**src/rtl/aha_sram_arb_pkg.sv**
```systemverilog
// aha_sram_arb_pkg
//   Shared types and helpers for the two-requester SRAM arbiter.
//   - state_t     : arbiter FSM states (INIT zero-fill, RUN normal service)
//   - NUM_REQ     : number of requesters sharing the SRAM
//   - be_to_wen() : one byte lane of active-high byte enable -> active-low SRAM WEn
package aha_sram_arb_pkg;

    typedef enum logic {
        ST_INIT = 1'b0,
        ST_RUN  = 1'b1
    } state_t;

    localparam int NUM_REQ = 2;

    // Applied per lane so the same helper serves any DATA_W.
    function automatic logic be_to_wen(input logic be);
        return ~be;
    endfunction

endpackage

```
**src/rtl/aha_sram_arbiter_if.sv**
```systemverilog
// aha_sram_arbiter_if
//   One requester's port into the SRAM arbiter.
//   master : requester side (drives req/we/addr/wdata, receives gnt/rvalid/rdata)
//   slave  : arbiter side
//
//   Handshake: a requester raises req with we/addr/wdata and holds all four
//   stable until it sees gnt high in the same cycle; the access is taken on
//   the clock edge that ends that cycle. Dropping req before gnt withdraws the
//   request. we all-zero means read; a granted read returns rvalid high for
//   exactly one cycle, the cycle after the grant edge, with rdata valid then.
//   Writes never produce rvalid.
interface aha_sram_arbiter_if
    import aha_sram_arb_pkg::*;
#(
    parameter int ADDR_W = 15,
    parameter int DATA_W = 32
);
    logic                  req;
    logic [DATA_W/8-1:0]   we;
    logic [ADDR_W-1:0]     addr;
    logic [DATA_W-1:0]     wdata;
    logic                  gnt;
    logic                  rvalid;
    logic [DATA_W-1:0]     rdata;

    modport master (output req, we, addr, wdata, input gnt, rvalid, rdata);
    modport slave  (input req, we, addr, wdata, output gnt, rvalid, rdata);
endinterface

```
**src/rtl/aha_rr_arb2.sv**
```systemverilog
// aha_rr_arb2
//   Two-way round-robin arbiter.
//   clk, rst : clock, synchronous active-high reset
//   advance  : allow rr_last to move on this cycle's grant
//   req[1:0] : requests
//   gnt[1:0] : one-hot grant, combinational from req and rr_last
//   A lone request always wins; on contention the requester that did not win
//   last time gets the slot.
module aha_rr_arb2
    import aha_sram_arb_pkg::*;
(
    input  logic               clk,
    input  logic               rst,
    input  logic               advance,
    input  logic [NUM_REQ-1:0] req,
    output logic [NUM_REQ-1:0] gnt
);
    // Index of the last winner; reset to 1 so R0 wins the first contention.
    logic rr_last;

    always_comb begin
        gnt = '0;
        case (req)
            2'b01:   gnt = 2'b01;
            2'b10:   gnt = 2'b10;
            2'b11:   gnt = rr_last ? 2'b01 : 2'b10;
            default: gnt = '0;
        endcase
    end

    always_ff @(posedge clk) begin
        if (rst) begin
            rr_last <= 1'b1;
        end else if (advance && (|gnt)) begin
            rr_last <= gnt[1];
        end
    end
endmodule

```
**src/rtl/aha_sram_arbiter.sv**
```systemverilog
// aha_sram_arbiter
//   Shares one single-port SRAM (CEn/WEn/A/D/Q, 1-cycle read latency)
//   between two requesters with round-robin arbitration, optionally zero-
//   filling the array after reset.
//   clk, rst   : clock, synchronous active-high reset
//   r0, r1     : requester ports (see aha_sram_arbiter_if)
//   sram_cen   : chip enable, active-low
//   sram_wen   : byte write enables, active-low (all-ones = read)
//   sram_a/d   : address / write data
//   sram_q     : read data, valid the cycle after the access edge
//   init_done  : high while in RUN
//   dbg_state  : current FSM state
module aha_sram_arbiter
    import aha_sram_arb_pkg::*;
#(
    parameter int ADDR_W    = 15,
    parameter int DATA_W    = 32,
    parameter bit INIT_ZERO = 1'b1
)(
    input  logic                clk,
    input  logic                rst,
    aha_sram_arbiter_if.slave   r0,
    aha_sram_arbiter_if.slave   r1,
    output logic                sram_cen,
    output logic [DATA_W/8-1:0] sram_wen,
    output logic [ADDR_W-1:0]   sram_a,
    output logic [DATA_W-1:0]   sram_d,
    input  logic [DATA_W-1:0]   sram_q,
    output logic                init_done,
    output state_t              dbg_state
);
    localparam int BE_W = DATA_W / 8;

    state_t               state;
    logic [ADDR_W-1:0]    init_ctr;
    // Last address/data driven to the SRAM, held while the bus is idle.
    logic [ADDR_W-1:0]    a_hold;
    logic [DATA_W-1:0]    d_hold;
    logic                 r0_rvalid_q;
    logic                 r1_rvalid_q;

    logic                 run_ok;
    logic [NUM_REQ-1:0]   req_vec;
    logic [NUM_REQ-1:0]   gnt_vec;
    logic [BE_W-1:0]      win_we;
    logic [ADDR_W-1:0]    win_addr;
    logic [DATA_W-1:0]    win_wdata;

    // Requests are invisible to the arbiter outside RUN and during reset.
    assign run_ok  = (state == ST_RUN) && !rst;
    assign req_vec = {r1.req, r0.req} & {NUM_REQ{run_ok}};

    aha_rr_arb2 u_arb (
        .clk     (clk),
        .rst     (rst),
        .advance (run_ok),
        .req     (req_vec),
        .gnt     (gnt_vec)
    );

    always_comb begin
        win_we    = r0.we;
        win_addr  = r0.addr;
        win_wdata = r0.wdata;
        if (gnt_vec[1]) begin
            win_we    = r1.we;
            win_addr  = r1.addr;
            win_wdata = r1.wdata;
        end
    end

    always_comb begin
        sram_cen = 1'b1;
        sram_wen = '1;
        sram_a   = a_hold;
        sram_d   = d_hold;
        if (rst) begin
            sram_a = '0;
            sram_d = '0;
        end else if (state == ST_INIT) begin
            sram_cen = 1'b0;
            sram_wen = '0;
            sram_a   = init_ctr;
            sram_d   = '0;
        end else if (|gnt_vec) begin
            sram_cen = 1'b0;
            for (int i = 0; i < BE_W; i++) begin
                sram_wen[i] = be_to_wen(win_we[i]);
            end
            sram_a = win_addr;
            sram_d = win_wdata;
        end
    end

    always_ff @(posedge clk) begin
        if (rst) begin
            state       <= INIT_ZERO ? ST_INIT : ST_RUN;
            init_ctr    <= '0;
            a_hold      <= '0;
            d_hold      <= '0;
            r0_rvalid_q <= 1'b0;
            r1_rvalid_q <= 1'b0;
        end else begin
            r0_rvalid_q <= gnt_vec[0] && (r0.we == '0);
            r1_rvalid_q <= gnt_vec[1] && (r1.we == '0);
            case (state)
                ST_INIT: begin
                    init_ctr <= init_ctr + ADDR_W'(1);
                    a_hold   <= init_ctr;
                    d_hold   <= '0;
                    if (init_ctr == '1) begin
                        state <= ST_RUN;
                    end
                end
                ST_RUN: begin
                    if (|gnt_vec) begin
                        a_hold <= win_addr;
                        d_hold <= win_wdata;
                    end
                end
                default: state <= ST_RUN;
            endcase
        end
    end

    assign r0.gnt    = gnt_vec[0];
    assign r1.gnt    = gnt_vec[1];
    // Gated by rst so a read in flight when reset lands never reports.
    assign r0.rvalid = r0_rvalid_q && !rst;
    assign r1.rvalid = r1_rvalid_q && !rst;
    assign r0.rdata  = sram_q;
    assign r1.rdata  = sram_q;
    assign init_done = (state == ST_RUN) && !rst;
    assign dbg_state = state;
endmodule

```
**src/flat_wrapper.sv**
```systemverilog
// flat-port wrapper written by rule: the top's interface ports become plain ports
module aha_sram_arbiter_flat import aha_sram_arb_pkg::*;
#(
    parameter int ADDR_W    = 15,
    parameter int DATA_W    = 32,
    parameter bit INIT_ZERO = 1'b1
)
  (clk, rst, sram_cen, sram_wen, sram_a, sram_d, sram_q, init_done, dbg_state, r0_req, r0_we, r0_addr, r0_wdata, r0_gnt, r0_rvalid, r0_rdata, r1_req, r1_we, r1_addr, r1_wdata, r1_gnt, r1_rvalid, r1_rdata);
  aha_sram_arbiter_if #(.ADDR_W(ADDR_W), .DATA_W(DATA_W)) r0_i ();
  aha_sram_arbiter_if #(.ADDR_W(ADDR_W), .DATA_W(DATA_W)) r1_i ();
  input  logic clk;
  input  logic rst;
  output logic sram_cen;
  output logic [DATA_W/8-1:0] sram_wen;
  output logic [ADDR_W-1:0] sram_a;
  output logic [DATA_W-1:0] sram_d;
  input  logic [DATA_W-1:0] sram_q;
  output logic init_done;
  output state_t dbg_state;
  input wire logic [$bits(r0_i.req)-1:0] r0_req;
  input wire logic [$bits(r0_i.we)-1:0] r0_we;
  input wire logic [$bits(r0_i.addr)-1:0] r0_addr;
  input wire logic [$bits(r0_i.wdata)-1:0] r0_wdata;
  output wire logic [$bits(r0_i.gnt)-1:0] r0_gnt;
  output wire logic [$bits(r0_i.rvalid)-1:0] r0_rvalid;
  output wire logic [$bits(r0_i.rdata)-1:0] r0_rdata;
  input wire logic [$bits(r1_i.req)-1:0] r1_req;
  input wire logic [$bits(r1_i.we)-1:0] r1_we;
  input wire logic [$bits(r1_i.addr)-1:0] r1_addr;
  input wire logic [$bits(r1_i.wdata)-1:0] r1_wdata;
  output wire logic [$bits(r1_i.gnt)-1:0] r1_gnt;
  output wire logic [$bits(r1_i.rvalid)-1:0] r1_rvalid;
  output wire logic [$bits(r1_i.rdata)-1:0] r1_rdata;
  assign r0_i.req = r0_req;
  assign r0_i.we = r0_we;
  assign r0_i.addr = r0_addr;
  assign r0_i.wdata = r0_wdata;
  assign r0_gnt = r0_i.gnt;
  assign r0_rvalid = r0_i.rvalid;
  assign r0_rdata = r0_i.rdata;
  assign r1_i.req = r1_req;
  assign r1_i.we = r1_we;
  assign r1_i.addr = r1_addr;
  assign r1_i.wdata = r1_wdata;
  assign r1_gnt = r1_i.gnt;
  assign r1_rvalid = r1_i.rvalid;
  assign r1_rdata = r1_i.rdata;
  aha_sram_arbiter #(.ADDR_W(ADDR_W), .DATA_W(DATA_W), .INIT_ZERO(INIT_ZERO)) u_core (.clk(clk), .rst(rst), .r0(r0_i), .r1(r1_i), .sram_cen(sram_cen), .sram_wen(sram_wen), .sram_a(sram_a), .sram_d(sram_d), .sram_q(sram_q), .init_done(init_done), .dbg_state(dbg_state));
endmodule
```
**config.mk**
```make
export PLATFORM = asap7
export DESIGN_NAME = aha_sram_arbiter_flat
export DESIGN_NICKNAME = d
export VERILOG_FILES = /design/src/rtl/aha_sram_arb_pkg.sv /design/src/rtl/aha_sram_arbiter_if.sv /design/src/rtl/aha_rr_arb2.sv /design/src/rtl/aha_sram_arbiter.sv /design/src/flat_wrapper.sv
export SDC_FILE = /design/constraint.sdc
export NUM_CORES = 1
export LEC_CHECK = 0
export ABC_AREA = 1
export BUFFER_PORTS_ARGS = -buffer_cell BUFx2_ASAP7_75t_R
export CORE_MARGIN = 1
export CORE_UTILIZATION = 30
export CORNER = BC
export CTS_BUF_LIST = BUFx4_ASAP7_75t_R BUFx8_ASAP7_75t_R
export CTS_CLUSTER_SIZE = 25
export DETAILED_ROUTE_END_ITERATION = 8
export PLACE_DENSITY = 0.58
export SYNTH_ARGS = -nofsm -noshare
export SYNTH_HDL_FRONTEND = slang
export SYNTH_SLANG_ARGS = --single-unit
```
**constraint.sdc**
```tcl
# times in ps, capacitances in fF
create_clock -name clk -period 230 [get_ports clk]
set_input_delay 46 -clock clk [delete_from_list [all_inputs] [get_ports clk]]
set_output_delay 46 -clock clk [all_outputs]
set_load 5 [all_outputs]
```
# After elaboration in Yosys (flattened, before gate mapping)
# Cells that the tools add are included.
dict set report word_totals {
  ff_bits 66
  input_bits 138
  out_inout_bits 122
  wordCells 49
}
dict set report op_classes {
  add_sub_neg 1
  n_eq_ne 4
  muxes 21
  bitwise 6
  n_reduce_logical 10
}
# op n
set op_table {}
lappend op_table {{32-bit 2-to-1 mux} 4}
lappend op_table {{32-bit case mux with 2 select lines} 1}
lappend op_table {{15-bit 2-to-1 mux} 4}
lappend op_table {{15-bit case mux with 2 select lines} 1}
lappend op_table {{4-bit 2-to-1 mux} 4}
lappend op_table {{15-bit by 1-bit adder with 15-bit output, second input constant} 1}
lappend op_table {{15-bit equality test, second input constant} 1}
lappend op_table {{4-bit logical NOT} 2}
lappend op_table {{1-bit logical AND} 6}
lappend op_table {{2-bit case mux with 3 select lines} 1}
lappend op_table {{1-bit 2-to-1 mux} 5}
lappend op_table {{1-bit inverter} 5}
lappend op_table {{2-bit equality test, second input constant} 2}
lappend op_table {{2-bit AND} 1}
lappend op_table {{2-bit by 1-bit equality test with 1-bit output, second input constant} 1}
lappend op_table {{2-bit 2-to-1 mux} 1}
lappend op_table {{2-bit OR reduction} 1}
lappend op_table {{1-bit logical NOT} 1}

# Logic depth before layout (Yosys ltp)
# Gate-level depths: netlist of the first run.
dict set report logic_depth {
  depth_word 10
  mapped_depth 8
  depth_no_buf 7
}

# Modules after synthesis
# A second synthesis of the first run with hierarchy kept.
dict set report unflattened {
  cells_unflattened 502
  area_unflattened_um2 61.732
}
# mod instances cells_each area_per_inst_um2 seq_area_each_um2
set modules_own_cells {}
lappend modules_own_cells {aha_sram_arbiter 1 491 60.580 18.954}
lappend modules_own_cells {aha_rr_arb2 1 11 1.152 0.292}

# Least setup slack after synthesis of the first run
# Ideal clock, no wire load.
dict set report synth_path {
  path_type {register to output}
  start {register u_core.state (netlist: u_core.dbg_state)}
  end {output port sram_d[0]}
  arrival_time_ps 182.6
  required_time_ps 184.0
  slack_ps 1.4
  stages_incl_launch_ff 9
  n_path_buf 3
  path_cell_list {DFFHQNx1 NOR2x2 INVx2 AO21x1 BUFx4f INVx1 BUFx6f BUFx6f AOI21x1}
}
dict set report synth_between {
  elab_chain_len 8
  elab_cells_between_ends 11
  cone_classes {eq/ne: 3; mux: 5; bitwise: 1; reduce/logical: 2}
}
# element line
set synth_rtl {}
lappend synth_rtl {{start, declared} aha_sram_arbiter.sv:34} ;# state_t state;
lappend synth_rtl {{start signal, assigned} aha_sram_arbiter.sv:97} ;# state <= INIT_ZERO ? ST_INIT : ST_RUN;
lappend synth_rtl {{1-bit logical AND (*)} n/a}
lappend synth_rtl {{net init_done} flat_wrapper.sv:18} ;# output logic init_done;
lappend synth_rtl {{2-bit AND (*)} aha_sram_arbiter.sv:51} ;# assign req_vec = {r1.req, r0.req} & {NUM_REQ{run_ok}};
lappend synth_rtl {{2-bit equality test / 2-bit by 1-bit equality test with 1-bit output (equally long branches)} aha_rr_arb2.sv:23} ;# case (req)
lappend synth_rtl {{2-bit case mux with 3 select lines (*)} aha_rr_arb2.sv:23}
lappend synth_rtl {{32-bit 2-to-1 mux / 2-bit OR reduction (equally long branches)} {aha_sram_arbiter.sv:65, aha_sram_arbiter.sv:85}}
lappend synth_rtl {{32-bit 2-to-1 mux (*)} n/a}
lappend synth_rtl {{32-bit 2-to-1 mux (*)} aha_sram_arbiter.sv:80} ;# end else if (state == ST_INIT) begin
lappend synth_rtl {{32-bit 2-to-1 mux (*)} aha_sram_arbiter.sv:77} ;# if (rst) begin
lappend synth_rtl {{end, declared} flat_wrapper.sv:16} ;# output logic [DATA_W-1:0] sram_d;
# Mark *: on every way through the listed nets, which the timed path passes. The rest lies on a longest branch.

# Final worst setup path of the first run
dict set report layout_path {
  start {register u_core.state (netlist: u_core.dbg_state)}
  end {output port sram_d[25]}
}
dict set report layout_between {
  elab_chain_len 8
  elab_cells_between_ends 11
  cone_classes {eq/ne: 3; mux: 5; bitwise: 1; reduce/logical: 2}
}
# element line
set layout_rtl {}
lappend layout_rtl {{1-bit logical AND} aha_sram_arbiter.sv:50} ;# assign run_ok = (state == ST_RUN) && !rst;
lappend layout_rtl {{2-bit AND} aha_sram_arbiter.sv:51}
lappend layout_rtl {{2-bit equality test / 2-bit by 1-bit equality test with 1-bit output (equally long branches)} aha_rr_arb2.sv:23}
lappend layout_rtl {{2-bit case mux with 3 select lines} aha_rr_arb2.sv:23}
lappend layout_rtl {{32-bit 2-to-1 mux / 2-bit OR reduction (equally long branches)} {aha_sram_arbiter.sv:65, aha_sram_arbiter.sv:85}}
lappend layout_rtl {{32-bit 2-to-1 mux} n/a}
lappend layout_rtl {{32-bit 2-to-1 mux (*)} aha_sram_arbiter.sv:80}
lappend layout_rtl {{32-bit 2-to-1 mux (*)} aha_sram_arbiter.sv:77}
# Mark *: on every way between the ends. The rest lies on a longest branch, timed or not.

==> flow_summary.yaml, run 1 <==
run_status:
  status: "finished with violations"
  violations: "negative setup slack"
die:
  num_rows: 54
  dieArea_um2: 286
  coreArea_um2: 217
  die_h_um: 16.9
  start_util: 0.308
  die_w_um: 16.9
  io_pins: 260
power:
  powerDensity_nw_per_um2: 9930
  p_leak_uw: 0.0613
  peakVddDrop_v: 0.00295
clock_network:
  clockRootBuffer: "BUFx4"
  clkTransAtPathRegs_ps: 17
  htreeDepth: 3
  cts_tree: "built"
  clock_sinks: 66
  clk_path_buf_depth: 2
  insertion_delay_ps: 47
  cts-buffers-inserted: 9
placed_design:
  place_inst: 851
  io_buffers: 163
  gp_congestion: 0.535
  place_ws_ps: -14.5
  dp_hpwl_um: 1260
grt:
  grt_pass1_vias: 5258
  grt_pass1_wl_um: 2530
  grt_max_degree: 34
  grt_usage: 0.0687
  grt.overflow.total: 0
setup_path:
  path_cells: "NOR2x2, BUFx6f, AND2x4, NAND2x2, BUFx6f, BUFx6f, OAI21x1, AOI21x1, BUFx3"
  worstPathRequired_ps: 184
  critical-path-max-stage-delay_ps: 47
  end_kind: "output pin"
  cp_slowest_cell: "DFFHQNx1"
  cp-start-kind: "flip-flop"
  crit_arrival_ps: 228
  path_max_fanout: 8
  path_class: "reg2out"
  crit_top_cell: "BUFx6f"
synth:
  synthXorXnorAreaFrac: 0
  ys_ff_latch: 66
  seq_area_frac_synth: 0.288
  synthSimpleGateAreaFrac: 0.162
  netlist_instances: 573
  ys_types: 27
  synth_area_um2: 66.7
  yosysWarnings: 1
  synth-compound-area-share: 0.385
  synth_comb_area_leader: "compound AO/OA/AOI/OAI gates"
  synth.avg_cell_area_um2: 0.116
  synthAdderAreaFrac: 0
  synthesis.nets: 711
timing:
  period_needed_ps: 274
  slew_headroom: 0.833
  final_hold_viol_count: 0
  fin_crit_sh: 1.19
  clock_skew_ps: 2.73
  rsz0062_at_grt: "yes"
  worst_slew_pin_slew_ps: 53.4
  maxClockFrequency_mhz: 3650
  holdWs_ps: 15.5
  finalSetupViolations: 52
  slew_viol_final: 0
  setup_slack_ps: -44.1
finish:
  syn2layout_area_growth_pct: 32.5
  fin_cells: 880
  drive_gt1_frac: 0.435
  antenna_cells: 0
  nNetsFinal: 905
drt:
  drtAntennaViolNets: 0
  wl_per_cell_um: 1.83
  drt-initial-drc-count: 74
  via_per_inst: 6.12
  drc: 0
  num_vias: 5389
  drt-total-wl_um: 1610
  first_pass_iters: 4
worst_hold_path:
  hp-class: "in2reg"
job:
  cap_violations: 0
## timing repair
action | 4_1_cts | 5_1_grt
setup buffers | 9 | 0
hold buffers | 0 | 0
gates resized for setup | 71 | 10
pin swaps | 9 | 1
cloned | 0 | 4
endpoints found under the setup margin | 53 | 53
## cells by family (layout without fill, tap and decap cells)
| family | after synthesis | in the layout |
|---|---|---|
| flip-flops | 66 | 66 |
| buffers and inverters | 156 | 354 |
| AO/OA/AOI/OAI | 234 | 235 |
| AND/OR/NAND/NOR | 117 | 117 |
## layout by cell type (no fill, tap or decap), types with 2 or more instances in the layout
cell and n:
BUFx2 110, AOI21x1 116, BUFx3 148, BUFx4 11
AND3x1 8, DFFHQNx1 66, BUFx12f 4, INVx1 51
AND2x2 16, AO21x1 52, INVx5 2, OAI21x1 51
NAND2x2 2, BUFx6f 19, OR3x1 10, AO21x2 3
NOR3x1 2, OA211x2 3, BUFx4f 3, NAND3x1 2
OA21x2 7, INVx3 3, NOR2x1 23, NAND2x1 50
## metal layers
layer | part of all wire | vias up | GRT usage | wire (µm)
M4 | 0.093 | 155 | 0.0250 | 149
M7 | 0 | - | 0 | 0
M6 | 0.0019 | 0 | 0.00221 | 3
M5 | 0.064 | 27 | 0.0309 | 103
M3 | 0.43 | 252 | 0.120 | 689
M2 | 0.41 | 2729 | 0.161 | 661
M1 | - | 2226 | - | -
## metrics by stage
step	total power, µW	utilization	TNS [ps]	instance area [µm²]
2_1_floorplan	573	-	0	66.7
3_3_place_gp	580	0.387	-510	83.8
3_5_place_dp	580	0.387	-537	83.8
4_1_cts	886	0.406	-2208	87.8
5_1_grt	904	0.408	-2576	88.4
6_report	878	0.408	-2076	88.4
## worst max-delay path: cells and delay by family (launching register included)
family                 cells  cell delay, ps
AO/OA/AOI/OAI              2              21
buffers and inverters      4              67
flip-flops                 1              47
AND/OR/NAND/NOR            3              40
## cells in the mapped netlist, drive strengths merged
cell type	n	share of area
AOI21	116	0.20
BUF	103	0.13
DFFHQN	66	0.29
AO21	54	0.071
INV	53	0.035
NAND2	52	0.070
OAI21	51	0.089
NOR2	24	0.032
AND2	17	0.023
OR3	10	0.013
AND3	8	0.010
OA21	7	0.011
OA211	3	0.0052
NAND3	2	0.0048
NOR3	2	0.0048
AND5	1	0.0017
AO221	1	0.0022
AO32	1	0.0017
AOI211	1	0.0026
OR5	1	0.0017
## power breakdown
part,internal (µW),switching (µW)
Sequential,434,2.30
Clock,143,167
Combinational,73.0,58.6
Total,650,228
## path summary, 6_finish.rpt
path | startpoint | endpoint | slack, ps | cells past startpoint
max | u_core.dbg_state$_SDFF_PP0_ | sram_d[25] | -44 | 9
min | r0_we[0] | u_core.r0_rvalid_q$_SDFF_PP0_ | 16 | 3
max reg2reg | u_core.dbg_state$_SDFF_PP0_ | u_core.init_ctr[14]$_SDFFE_PP0N_ | 27 | 9
min reg2reg | u_core.init_ctr[11]$_SDFFE_PP0N_ | u_core.init_ctr[11]$_SDFFE_PP0N_ | 40 | 1
## sequential cells by signal, summed over array words and instances (netlist names)
register	count
u_core.d_hold	32
u_core.a_hold	15
u_core.init_ctr	15
u_core.dbg_state	1
u_core.r0_rvalid_q	1
u_core.r1_rvalid_q	1
u_core.u_arb.rr_last	1
## area by class of cell
type | instances | area (µm²)
Sequential cell | 66 | 19.2
Tap cell | 108 | 3.15
Multi-Input combinational cell | 352 | 36.7
Clock inverter | 4 | 0.321
Clock buffer | 12 | 1.30
Fill cell | 1140 | 128
Inverter | 53 | 2.39
Timing Repair Buffer | 285 | 25.3
Note: power is estimated with default switching activity, not from simulation.
==> run 2: changes to the inputs <==
==> constraint.sdc (replaced) <==
# times in ps, capacitances in fF
create_clock -name clk -period 310 [get_ports clk]
set_input_delay 62 -clock clk [delete_from_list [all_inputs] [get_ports clk]]
set_output_delay 62 -clock clk [all_outputs]
set_load 5 [all_outputs]
==> flow_summary.yaml, run 2 (synthesized netlist as in run 1, its figures left out) <==
grt:
  grt_usage: 0.0634
  globalRoutem4Util: 0.0302
  busiest_layer: "M2"
  grt.overflow.total: 0
  grt_pass1_wl_um: 2330
  m3_usage: 0.108
  use_m2: 0.148
  grt_pass1_vias: 4771
  grt_max_degree: 47
placed_design:
  io_buffers: 163
  place_inst: 759
  gp_congestion: 0.514
  dp_hpwl_um: 1130
  placed_cell_area_um2: 75.5
setup_path:
  path_class: "reg2out"
  crit_arrival_ps: 242
  path_cells: "NOR2x2, INVx2, AO21x2, BUFx6f, BUFx8, AOI21x1, INVx2, AOI21x1, BUFx3"
  regToRegSetupSlack_ps: 94
  worstPathRequired_ps: 248
  critical-path-max-stage-delay_ps: 48
  cp-start-kind: "flip-flop"
  path_buf_inv: 5
  path_delay_family: "buffers and inverters"
  r2r-start: "u_core.dbg_state$_SDFF_PP0_"
  end_kind: "output pin"
  reg2reg_depth: 9
  cp_slowest_cell: "DFFHQNx2"
  r2r-end: "u_core.init_ctr[14]$_SDFFE_PP0N_"
  path_max_fanout: 10
worst_hold_path:
  hold_depth: 3
  holdCritStartpoint: "r0_we[0]"
  holdPathEnd: "u_core.r0_rvalid_q$_SDFF_PP0_"
  hp-class: "in2reg"
finish:
  layout_commonest_cell: "BUFx2"
  final.fill_count: 1090
  reg_top3: "u_core.d_hold: 32 flops, u_core.a_hold: 15 flops, u_core.init_ctr: 15 flops"
  final_area_um2: 79.8
  top_register: "u_core.d_hold"
  nNetsFinal: 812
  fin_cells: 786
  drive_gt1_frac: 0.400
  antenna_cells: 0
  syn2layout_area_growth_pct: 19.6
  layout_common_cells: "BUFx2, AOI21x1, DFFHQNx1, AO21x1, OAI21x1"
  largest_reg_flops: 32
power:
  p_leak_uw: 0.0505
  powerDensity_nw_per_um2: 8080
  peakVddDrop_v: 0.00181
job:
  cap_violations: 0
timing:
  period_needed_ps: 304
  clock_skew_ps: 2.56
  worst_slew_pin_slew_ps: 106
  finalSetupViolations: 0
  slew_headroom: 0.668
  final_hold_viol_count: 0
  fin_crit_sh: 0.980
  holdWs_ps: 32.0
  slew_viol_final: 0
  maxClockFrequency_mhz: 3290
clock_network:
  clk_path_buf_depth: 2
  clock_sinks: 66
  insertion_delay_ps: 46
  clkTransAtPathRegs_ps: 16
  clockRootBuffer: "BUFx4"
  cts-buffers-inserted: 9
  cts_tree: "built"
  htreeDepth: 3
drt:
  num_vias: 5008
  via_per_inst: 6.37
  first_pass_iters: 4
  drc: 0
  wl_per_cell_um: 1.95
  drt-total-wl_um: 1530
  drtAntennaViolNets: 0
  drt-initial-drc-count: 70
die:
  num_rows: 54
  io_pins: 260
  coreArea_um2: 217
  die_h_um: 16.9
  dieArea_um2: 286
  start_util: 0.308
  die_w_um: 16.9
run_status:
  status: "completed"
-- run 2: changes by cell type in the layout (fill, tap and decap cells not counted), sizes merged --
cell,before,now
BUF,297,206
AO21,55,54
INV,57,55
-- run 2: cell type report --
cell class	count	area, µm²	share of cell area
Clock buffer	13	1.55	0.0194
Clock inverter	2	0.131	0.00164
Inverter	53	2.77	0.0347
Multi-Input combinational cell	351	36.6	0.458
Sequential cell	66	19.3	0.241
Tap cell	108	3.15	0.0395
Timing Repair Buffer	193	16.4	0.205
-- run 2: worst max path at each step --
| stage | from | end | slack (ps) | cells after the start |
|---|---|---|---|---|
| after CTS | u_core.dbg_state$_SDFF_PP0_ | sram_wen[0] | 5 | 7 |
| final | u_core.dbg_state$_SDFF_PP0_ | sram_d[24] | 6 | 9 |
| after detailed placement | rst | sram_wen[0] | 25 | 8 |
| after global placement | rst | sram_wen[0] | 25 | 8 |
| after global routing | u_core.dbg_state$_SDFF_PP0_ | sram_d[24] | -2 | 9 |
| after floorplan | rst | sram_a[11] | 60 | 8 |
-- run 2: timing repair --
action,CTS,global route
endpoints found under the setup margin,40,40
cloned,0,4
pin swaps,0,3
hold buffers,0,0
resized for setup,1,51
setup buffers,1,7
-- run 2: worst reg2reg max path, stage delays in order, from the launching register on --
cell and delay, ps:
DFFHQNx2 48, BUFx3 20, INVx1 7, BUFx3 28
NOR2x1 24, NAND3x1 25, NOR2x1 19, NAND2x1 16
OAI21x1 10, AOI21x1 10
-- run 2: per-layer routing --
| metal | vias up | wire length [µm] |
|---|---|---|
| M2 | 2523 | 620 |
| M6 | 0 | 3 |
| M1 | 2037 | - |
| M4 | 147 | 182 |
| M7 | - | 0 |
| M3 | 274 | 634 |
| M5 | 27 | 91 |
-- run 2: power by group --
| part | internal (µW) | switching, µW | leakage, µW |
|---|---|---|---|
| logic | 43.0 | 40.4 | 0.0383 |
| clock network | 122 | 115 | 0.00130 |
| registers | 322 | 1.66 | 0.0109 |
-- run 2: through the flow --
stage          setup TNS (ps)  setup slack, ps  utilization  total power [µW]
6_report                    0             6.13        0.369               645
5_1_grt                 -20.6            -1.69        0.369               664
4_1_cts                     0             5.31        0.357               652
3_5_place_dp                0             25.0        0.349               419
3_3_place_gp                0             25.2        0.349               419
2_1_floorplan               0             60.4            -               425
